===== config.mk =====
export PLATFORM = ihp-sg13g2
export DESIGN_NAME = sync_fifo_thresh
export DESIGN_NICKNAME = d
export VERILOG_FILES = /design/src/rtl/sync_fifo_thresh.sv
export SDC_FILE = /design/constraint.sdc
export NUM_CORES = 1
export LEC_CHECK = 0
export BUFFER_PORTS_ARGS = -buffer_cell sg13g2_buf_2
export CAP_MARGIN = 20
export CORE_MARGIN = 35
export CORE_UTILIZATION = 64
export CTS_CLUSTER_SIZE = 7
export DETAILED_ROUTE_END_ITERATION = 8
export MAX_ROUTING_LAYER = Metal4
export PLACE_DENSITY = 0.95
export SLEW_MARGIN = 20
export SYNTH_ARGS = -nofsm -noshare
export SYNTH_HDL_FRONTEND = slang
export SYNTH_SLANG_ARGS = --single-unit

===== constraint.sdc =====
create_clock -name clk -period 2.8 [get_ports clk]
set_input_delay 0.28 -clock clk [delete_from_list [all_inputs] [get_ports clk]]
set_output_delay 0.28 -clock clk [all_outputs]
set_load 0.03 [all_outputs]

===== src/rtl/sync_fifo_thresh.sv =====
// Purpose: single-clock FIFO with programmable almost-full/almost-empty, sticky errors and stall interrupt.
// Latency: registered read port, data_out/rd_valid one cycle after an accepted rd_en.
// Backpressure: writes to a full FIFO are dropped (flagged) unless a read frees a slot the same cycle.
module sync_fifo_thresh #(
  parameter int WIDTH      = 16,
  parameter int DEPTH      = 8,
  parameter int PTR_ADDR   = $clog2(DEPTH),
  parameter int IRQ_CYCLES = 16
) (
  input  logic                clk,
  input  logic                rst_n,
  input  logic                wr_en,
  input  logic [WIDTH-1:0]    data_in,
  input  logic                rd_en,
  output logic [WIDTH-1:0]    data_out,
  output logic                rd_valid,
  output logic [PTR_ADDR:0]   count,
  output logic                empty,
  output logic                full,
  input  logic [PTR_ADDR:0]   af_level,
  input  logic [PTR_ADDR:0]   ae_level,
  output logic                almost_full,
  output logic                almost_empty,
  output logic                overflow,
  output logic                underflow,
  input  logic                err_clr,
  output logic                interrupt
);

  localparam int TW = $clog2(IRQ_CYCLES + 1);
  localparam logic [PTR_ADDR:0] DEPTH_C = (PTR_ADDR + 1)'(DEPTH);
  localparam logic [PTR_ADDR:0] PTR_ONE = (PTR_ADDR + 1)'(1);
  localparam logic [TW-1:0]     IRQ_C   = TW'(IRQ_CYCLES);
  localparam logic [TW-1:0]     TMR_ONE = TW'(1);

  logic [WIDTH-1:0]  mem [DEPTH];

  logic [PTR_ADDR:0] wr_ptr_q, wr_ptr_d;
  logic [PTR_ADDR:0] rd_ptr_q, rd_ptr_d;
  logic [PTR_ADDR:0] count_q, count_d;
  logic [WIDTH-1:0]  data_out_q, data_out_d;
  logic              rd_valid_q, rd_valid_d;
  logic              overflow_q, overflow_d;
  logic              underflow_q, underflow_d;
  logic [TW-1:0]     timer_q, timer_d;

  logic              rd_ok;
  logic              wr_ok;

  // Status flags come straight from the registered count and the live thresholds.
  assign empty        = (count_q == '0);
  assign full         = (count_q == DEPTH_C);
  assign almost_full  = (count_q >= af_level);
  assign almost_empty = (count_q <= ae_level);

  // A full FIFO still takes a write when a read frees a slot in the same cycle;
  // full implies non-empty because DEPTH >= 2, so that read is always accepted.
  assign rd_ok = rd_en & ~empty;
  assign wr_ok = wr_en & (~full | rd_en);

  assign data_out  = data_out_q;
  assign rd_valid  = rd_valid_q;
  assign count     = count_q;
  assign overflow  = overflow_q;
  assign underflow = underflow_q;
  assign interrupt = (timer_q == IRQ_C);

  // Next-state for pointers, count, read port, error flags and stall timer.
  always_comb begin
    wr_ptr_d    = wr_ptr_q;
    rd_ptr_d    = rd_ptr_q;
    count_d     = count_q;
    data_out_d  = data_out_q;
    rd_valid_d  = 1'b0;
    overflow_d  = overflow_q;
    underflow_d = underflow_q;
    timer_d     = timer_q;

    if (wr_ok) begin
      wr_ptr_d = wr_ptr_q + PTR_ONE;
    end
    if (rd_ok) begin
      rd_ptr_d   = rd_ptr_q + PTR_ONE;
      data_out_d = mem[rd_ptr_q[PTR_ADDR-1:0]];
      rd_valid_d = 1'b1;
    end

    case ({wr_ok, rd_ok})
      2'b10:   count_d = count_q + PTR_ONE;
      2'b01:   count_d = count_q - PTR_ONE;
      default: count_d = count_q;
    endcase

    // Clear first so that a new error event in the same cycle takes priority.
    if (err_clr) begin
      overflow_d  = 1'b0;
      underflow_d = 1'b0;
    end
    if (wr_en & full & ~rd_en) begin
      overflow_d = 1'b1;
    end
    if (rd_en & empty) begin
      underflow_d = 1'b1;
    end

    // Count consecutive stalled cycles, holding at the interrupt level.
    if (empty | full) begin
      if (timer_q != IRQ_C) begin
        timer_d = timer_q + TMR_ONE;
      end
    end else begin
      timer_d = '0;
    end
  end

  // Control and read-port registers with synchronous reset.
  always_ff @(posedge clk) begin
    if (!rst_n) begin
      wr_ptr_q    <= '0;
      rd_ptr_q    <= '0;
      count_q     <= '0;
      data_out_q  <= '0;
      rd_valid_q  <= 1'b0;
      overflow_q  <= 1'b0;
      underflow_q <= 1'b0;
      timer_q     <= '0;
    end else begin
      wr_ptr_q    <= wr_ptr_d;
      rd_ptr_q    <= rd_ptr_d;
      count_q     <= count_d;
      data_out_q  <= data_out_d;
      rd_valid_q  <= rd_valid_d;
      overflow_q  <= overflow_d;
      underflow_q <= underflow_d;
      timer_q     <= timer_d;
    end
  end

  // Storage array is write-only state with no reset; stale words are never read
  // because the pointers restart together.
  always_ff @(posedge clk) begin
    if (rst_n && wr_ok) begin
      mem[wr_ptr_q[PTR_ADDR-1:0]] <= data_in;
    end
  end

endmodule


==> results of run 1 <==
-- logic make-up (layout without fill, tap and decap cells) --
kind of cell	count (synthesis)	in the layout	share of synthesized area, %
AOI/OAI and AO/OA	69	69	4.71
xor gates and xnor gates	9	9	0.937
buffers and inverters	71	162	6.16
DFF	162	162	56.9
muxes	161	161	25.5
other	1	162	0.0521
and+or+nand+nor	85	85	5.66
-- sequential cells by signal, indices dropped and copies added (netlist names) --
| name | cells |
|---|---|
| underflow | 1 |
| mem | 128 |
| timer_q | 5 |
| rd_valid | 1 |
| rd_ptr_q | 3 |
| data_out | 16 |
| wr_ptr_q | 3 |
| overflow | 1 |
| count | 4 |
-- routing by layer --
metal	track usage [%]	routed length, um
Metal5	-	0
Metal4	0.397	1760
Metal3	11.0	10900
Metal2	20.5	15100
-- layout by cell type (no fill, tap or decap), types with 6 or more instances in the layout --
master | synthesis | routed
dfrbpq_1 | 162 | 162
buf_16 | 2 | 16
nor2b_1 | 23 | 23
inv_1 | 10 | 12
o21ai_1 | 24 | 24
mux2_1 | 129 | 129
buf_2 | 7 | 56
buf_1 | 32 | 45
nand2_1 | 9 | 9
nor2_1 | 12 | 12
a21oi_1 | 36 | 36
nand2b_1 | 7 | 7
and2_1 | 6 | 6
buf_8 | 14 | 33
mux4_1 | 32 | 32
tiehi | 1 | 162
-- worst paths after layout --
path,endpoint,slack (ns)
min,underflow$_SDFFE_PN0P_,0.13
min reg2reg,mem[7][14]$_DFFE_PP_,0.32
max,mem[3][6]$_DFFE_PP_,1.02
max reg2reg,mem[3][6]$_DFFE_PP_,1.02
-- stage by stage --
step	power [mW]	worst slack (ns)	utilization [%]	instances	hold WS (ns)
2_1_floorplan	4.51	1.55	-	719	0.297
3_3_place_gp	4.69	1.26	71.5	759	0.308
3_5_place_dp	4.75	1.16	71.5	759	0.311
4_1_cts	7.24	1.04	78.7	810	0.110
5_1_grt	7.43	0.929	78.7	810	0.123
6_report	7.25	1.02	78.7	810	0.135
-- critical path, delay by kind of cell (launching register included) --
family,cells,cell delay [ns]
AOI/OAI and AO/OA,1,0.20
muxes,1,0.20
buffers and inverters,2,0.48
and+or+nand+nor,2,0.55
DFF,1,0.21
-- power groups by stage --
stage	clock network, mW	logic (mW)	registers, mW
3_3_place_gp	0	0.899	3.79
6_report	2.47	0.977	3.80
5_1_grt	2.57	1.04	3.82
3_5_place_dp	0	0.936	3.81
2_1_floorplan	0	0.717	3.79
4_1_cts	2.47	0.969	3.80
-- cell type report --
class / count / area share [%]
clock buffers: 49 / 9.03
flip-flops and latches: 162 / 47.7
tie cells: 162 / 7.06
inverters: 10 / 0.327
multi-input cells: 324 / 30.8
repair buffers: 101 / 5.01
clock inverters: 2 / 0.0654
==> impl_metrics.env, run 1 <==
export IMPL_min_path_type="in2reg"
export IMPL_regArea_sq_um=7940
export IMPL_drt_first_pass_iters=5
export IMPL_grt_ovfl_total=0
export IMPL_drt_initial_drc_count=410
export IMPL_r2r_start="count[1]$_SDFFE_PN0P_"
export IMPL_multi_input_area_sq_um=5140
export IMPL_ys_ff_latch=162
export IMPL_crit_path_cell_trace="buf_1, nor3_2, a21oi_2, nand4_1, buf_1, mux2_1"
export IMPL_nFillCells=690
export IMPL_startpoint="count[1]$_SDFFE_PN0P_"
export IMPL_drive_gt1_share_pct=13.2
export IMPL_diodes=0
export IMPL_cts_tree="built"
export IMPL_io_pins=57
export IMPL_slew_limit_headroom_pct=83.1
export IMPL_wl_per_cell_um=34.3
export IMPL_slowest_delay_ns=0.42
export IMPL_syn_cell_area_sq_um=13900
export IMPL_peakVddDrop_mv=4.15
export IMPL_gr_usage_all_layers_pct=10.6
export IMPL_ff2ff_path_depth=6
export IMPL_worstHoldStart="rd_en"
export IMPL_grt_max_degree=17
export IMPL_status="complete, but fails checks"
export IMPL_clock_latency_ns=0.37
export IMPL_worstSetupPathType="reg2reg"
export IMPL_cts_sinks=162
export IMPL_sw_frac_of_total_pct=19.3
export IMPL_grt_pass1_vias=5504
export IMPL_p_sw_mw=1.40
export IMPL_synth_most_common_cell="dfrbpq_1"
export IMPL_drc=0
export IMPL_violations="fanout limit"
export IMPL_numCtsBuffers=49
export IMPL_p_leak_nw=426
export IMPL_fp_dieH_um=218
export IMPL_dieArea_sq_um=47300
export IMPL_totalWireLength_um=27800
export IMPL_worst_path_most_repeated_cell="buf_1"
export IMPL_core_area_sq_um=21200
export IMPL_post_synth_cell_area_avg_sq_um=25.0
export IMPL_clk_pin_slew_ns=0.03
export IMPL_vias=5215
export IMPL_worst_pin_slew_ns=0.425
export IMPL_ant_nets=0
export IMPL_crit_path_end_kind="register"
export IMPL_cts_setup_buffers=0
export IMPL_rsz0062_at_grt="false"
export IMPL_critPathLaunchType="register"
export IMPL_stdcell_area_sq_um=16700
export IMPL_fin_crit_ns=1.78
export IMPL_seq_power_share_pct=52.4
export IMPL_p_clk_share_pct=34.1
export IMPL_cts_resized=0
export IMPL_post_route_period_util_pct=63.4
export IMPL_internal_power_mw=5.85
export IMPL_viasPerCell=6.44
export IMPL_rows=38
export IMPL_dpl_hpwl_um=18900
export IMPL_final_hold_viol_count=0
export IMPL_synth_warnings=1
export IMPL_clockBufferDepth=3
export IMPL_synth_ff_type="dfrbpq_1"
export IMPL_critical_path_required_ns=3.04
export IMPL_whs_path_depth=3
export IMPL_synth_cell_types=33
export IMPL_setup_viol=0
export IMPL_synthTopCellsByCount="dfrbpq_1, mux2_1, a21oi_1"
export IMPL_initial_utilization_pct=65.8
export IMPL_antenna_found_initial=0
export IMPL_maxCapViolCount=0
export IMPL_p_per_area_nw_per_um2=435
export IMPL_synthToLayoutAreaGrowth_pct=19.5
export IMPL_cts_root_buf="buf_8"
export IMPL_cts_hold_buffers=0
export IMPL_die_w_um=218
export IMPL_drv_fanout=1
export IMPL_synth_seq_area_share_pct=56.9
export IMPL_yosysTopAreaCell="dfrbpq_1"
export IMPL_port_buffers=56
export IMPL_final_nets=839
export IMPL_htree_levels=5
export IMPL_max_freq_mhz=563
export IMPL_netlist_instances=558
export IMPL_synth_area_top_cells="dfrbpq_1, mux2_1, mux4_1"
export IMPL_crit_slowest_cell="nand4_1"
export IMPL_grt_pass1_wl_um=42200
export IMPL_crit_arrival_ns=2.02
export IMPL_place_congestion=0.666
export IMPL_taps=0
export IMPL_post_dp_cell_area_sq_um=15100
export IMPL_skew_ns=0.0148
export IMPL_drv_slew=0
export IMPL_yosys_area_top_type_share_pct=56.9
export IMPL_comb_power_share_pct=13.5
export IMPL_setup_tns_final_ns=0
export IMPL_crit_fanout=8
No activity file was read; power rests on OpenSTA's default activity.
==> run 2: changes to the inputs <==
CORE_UTILIZATION = 59   (was 64)
PLACE_DENSITY = 0.9   (was 0.95)
clock period = 1.8 ns   (was 2.8 ns; I/O delays follow)
==> run 2 against run 1 <==
Effect of this change:
- the run still ends with fanout limit unresolved
- die area is 5.7% higher
- setup slack got worse by 0.84 ns
- clock-buffer cell count stayed put
- cell area rose by 0.33%
- critical path depth decreased by 1
- routed wire length is 7.4% lower
- power up 55%
- clock power increased by 55%
- sequential share of layout area down 0.16 points
- flip-flop and latch count unchanged
- worst hold slack worse by 0.10 ns
- core utilization down 4.9 points
- highest routed layer unchanged
==> impl_metrics.env, run 2 (same netlist as run 1, synthesis figures left out) <==
export IMPL_status="complete, but fails checks"
export IMPL_violations="fanout limit"
export IMPL_dpl_hpwl_um=18100
export IMPL_totalWireLength_um=25700
export IMPL_slew_limit_headroom_pct=77.8
export IMPL_viasPerCell=6.16
export IMPL_io_pins=57
export IMPL_synthToLayoutAreaGrowth_pct=19.9
export IMPL_fin_crit_ns=1.62
export IMPL_largest_reg_flops=128
export IMPL_critical_path_required_ns=2.05
export IMPL_clk_pin_slew_ns=0.03
export IMPL_ant_nets=0
export IMPL_drv_slew=0
export IMPL_numCtsBuffers=49
export IMPL_clockBufferDepth=3
export IMPL_p_leak_nw=511
export IMPL_min_path_type="in2reg"
export IMPL_core_area_sq_um=22600
export IMPL_setup_tns_final_ns=0
export IMPL_crit_path_end_kind="register"
export IMPL_initial_utilization_pct=61.6
export IMPL_port_buffers=56
export IMPL_holdWs_ns=0.0308
export IMPL_drive_gt1_share_pct=13.9
export IMPL_antenna_found_initial=0
export IMPL_cts_tree="built"
export IMPL_grt_max_degree=17
export IMPL_cts_setup_buffers=0
export IMPL_fp_dieH_um=224
export IMPL_worst_pin_slew_ns=0.556
export IMPL_drv_fanout=1
export IMPL_drc=0
export IMPL_whs_path_depth=3
export IMPL_dieArea_sq_um=50000
export IMPL_maxCapViolCount=0
export IMPL_setup_viol=0
export IMPL_clock_latency_ns=0.37
export IMPL_skew_ns=0.00904
export IMPL_critPathLaunchType="register"
export IMPL_ff2ff_path_depth=5
export IMPL_place_congestion=0.646
export IMPL_crit_fanout=8
export IMPL_r2r_start="count[1]$_SDFFE_PN0P_"
export IMPL_p_per_area_nw_per_um2=671
export IMPL_final_nets=843
export IMPL_final_hold_viol_count=0
export IMPL_diodes=0
export IMPL_cts_sinks=162
export IMPL_post_route_period_util_pct=89.9
export IMPL_peakVddDrop_mv=6.71
export IMPL_grt_pass1_vias=5402
export IMPL_drt_first_pass_iters=4
export IMPL_rows=39
export IMPL_rsz0062_at_grt="false"
export IMPL_cts_resized=0
export IMPL_ff2ff_setup_slack_ns=0.18
export IMPL_die_w_um=224
export IMPL_worstHoldStart="rd_en"
export IMPL_min_to="underflow$_SDFFE_PN0P_"
export IMPL_grt_ovfl_total=0
export IMPL_cts_hold_buffers=0
export IMPL_nFillCells=843
export IMPL_grt_pass1_wl_um=39400
export IMPL_rr_endpoint="mem[7][10]$_DFFE_PP_"
export IMPL_htree_levels=5
export IMPL_worstSetupPathType="reg2reg"
export IMPL_gr_usage_all_layers_pct=9.34
export IMPL_taps=0
export IMPL_vias=5015
export IMPL_cts_root_buf="buf_8"
export IMPL_max_freq_mhz=618
export IMPL_crit_arrival_ns=1.87
export IMPL_drt_initial_drc_count=268
export IMPL_mostFrequentLayoutCells="dfrbpq_1, tiehi, mux2_1"
export IMPL_wl_per_cell_um=31.6
[run 2: cell count changes in the layout (fill, tap and decap cells not counted), sizes merged]
cell  delta
buf      +4
[run 2: worst max path at each step]
stage	slack, ns	cells after the start	end	from
after floorplan	0.59	7	count[1]$_SDFFE_PN0P_	count[3]$_SDFFE_PN0P_
final	0.18	5	mem[7][10]$_DFFE_PP_	count[1]$_SDFFE_PN0P_
after global routing	0.11	5	mem[7][5]$_DFFE_PP_	count[3]$_SDFFE_PN0P_
after CTS	0.19	5	mem[7][10]$_DFFE_PP_	count[3]$_SDFFE_PN0P_
after detailed placement	0.23	6	mem[7][11]$_DFFE_PP_	wr_en
after global placement	0.27	6	mem[7][10]$_DFFE_PP_	wr_en
[run 2: critical path, cell delays in order (launching register included)]
cell and delay (ns):
dfrbpq_1 0.22, nor3_2 0.10, a21oi_2 0.17, nand4_1 0.52, buf_1 0.31, mux2_1 0.19
[run 2: metrics by stage]
stage	setup slack (ns)	area, sq um	instances	power [mW]	utilization, %
6_report	0.183	16700	814	11.2	73.8
5_1_grt	0.115	16700	814	11.5	73.8
4_1_cts	0.188	16700	814	11.2	73.8
3_5_place_dp	0.229	15200	763	7.38	67.1
3_3_place_gp	0.267	15200	763	7.31	67.1
2_1_floorplan	0.593	15100	719	7.02	-
[run 2: area by class of cell]
| type | instances | area (sq um) | share of cell area (%) |
|---|---|---|---|
| timing repair buffer | 105 | 889 | 5.32 |
| clock inverter | 2 | 10.9 | 0.0652 |
| sequential | 162 | 7940 | 47.5 |
| clock buffer | 49 | 1500 | 9.00 |
| multi-input combinational | 324 | 5140 | 30.7 |
| tie | 162 | 1180 | 7.04 |
| inverter | 10 | 54.4 | 0.326 |
[run 2: power by group]
group          internal (mW)  total (mW)  switching (mW)
combinational          0.819        1.48           0.665
sequential              5.65        5.90           0.246
clock                   2.64        3.82            1.19
[run 2: layer usage]
layer | global-route usage, % | routed length, um | vias up | part of all wire (%)
Metal1 | - | - | 2505 | -
Metal5 | - | 0 | - | 0
Metal2 | 17.4 | 14200 | 2399 | 55
Metal4 | 0.118 | 722 | 0 | 2.8
Metal3 | 10.2 | 10800 | 111 | 42
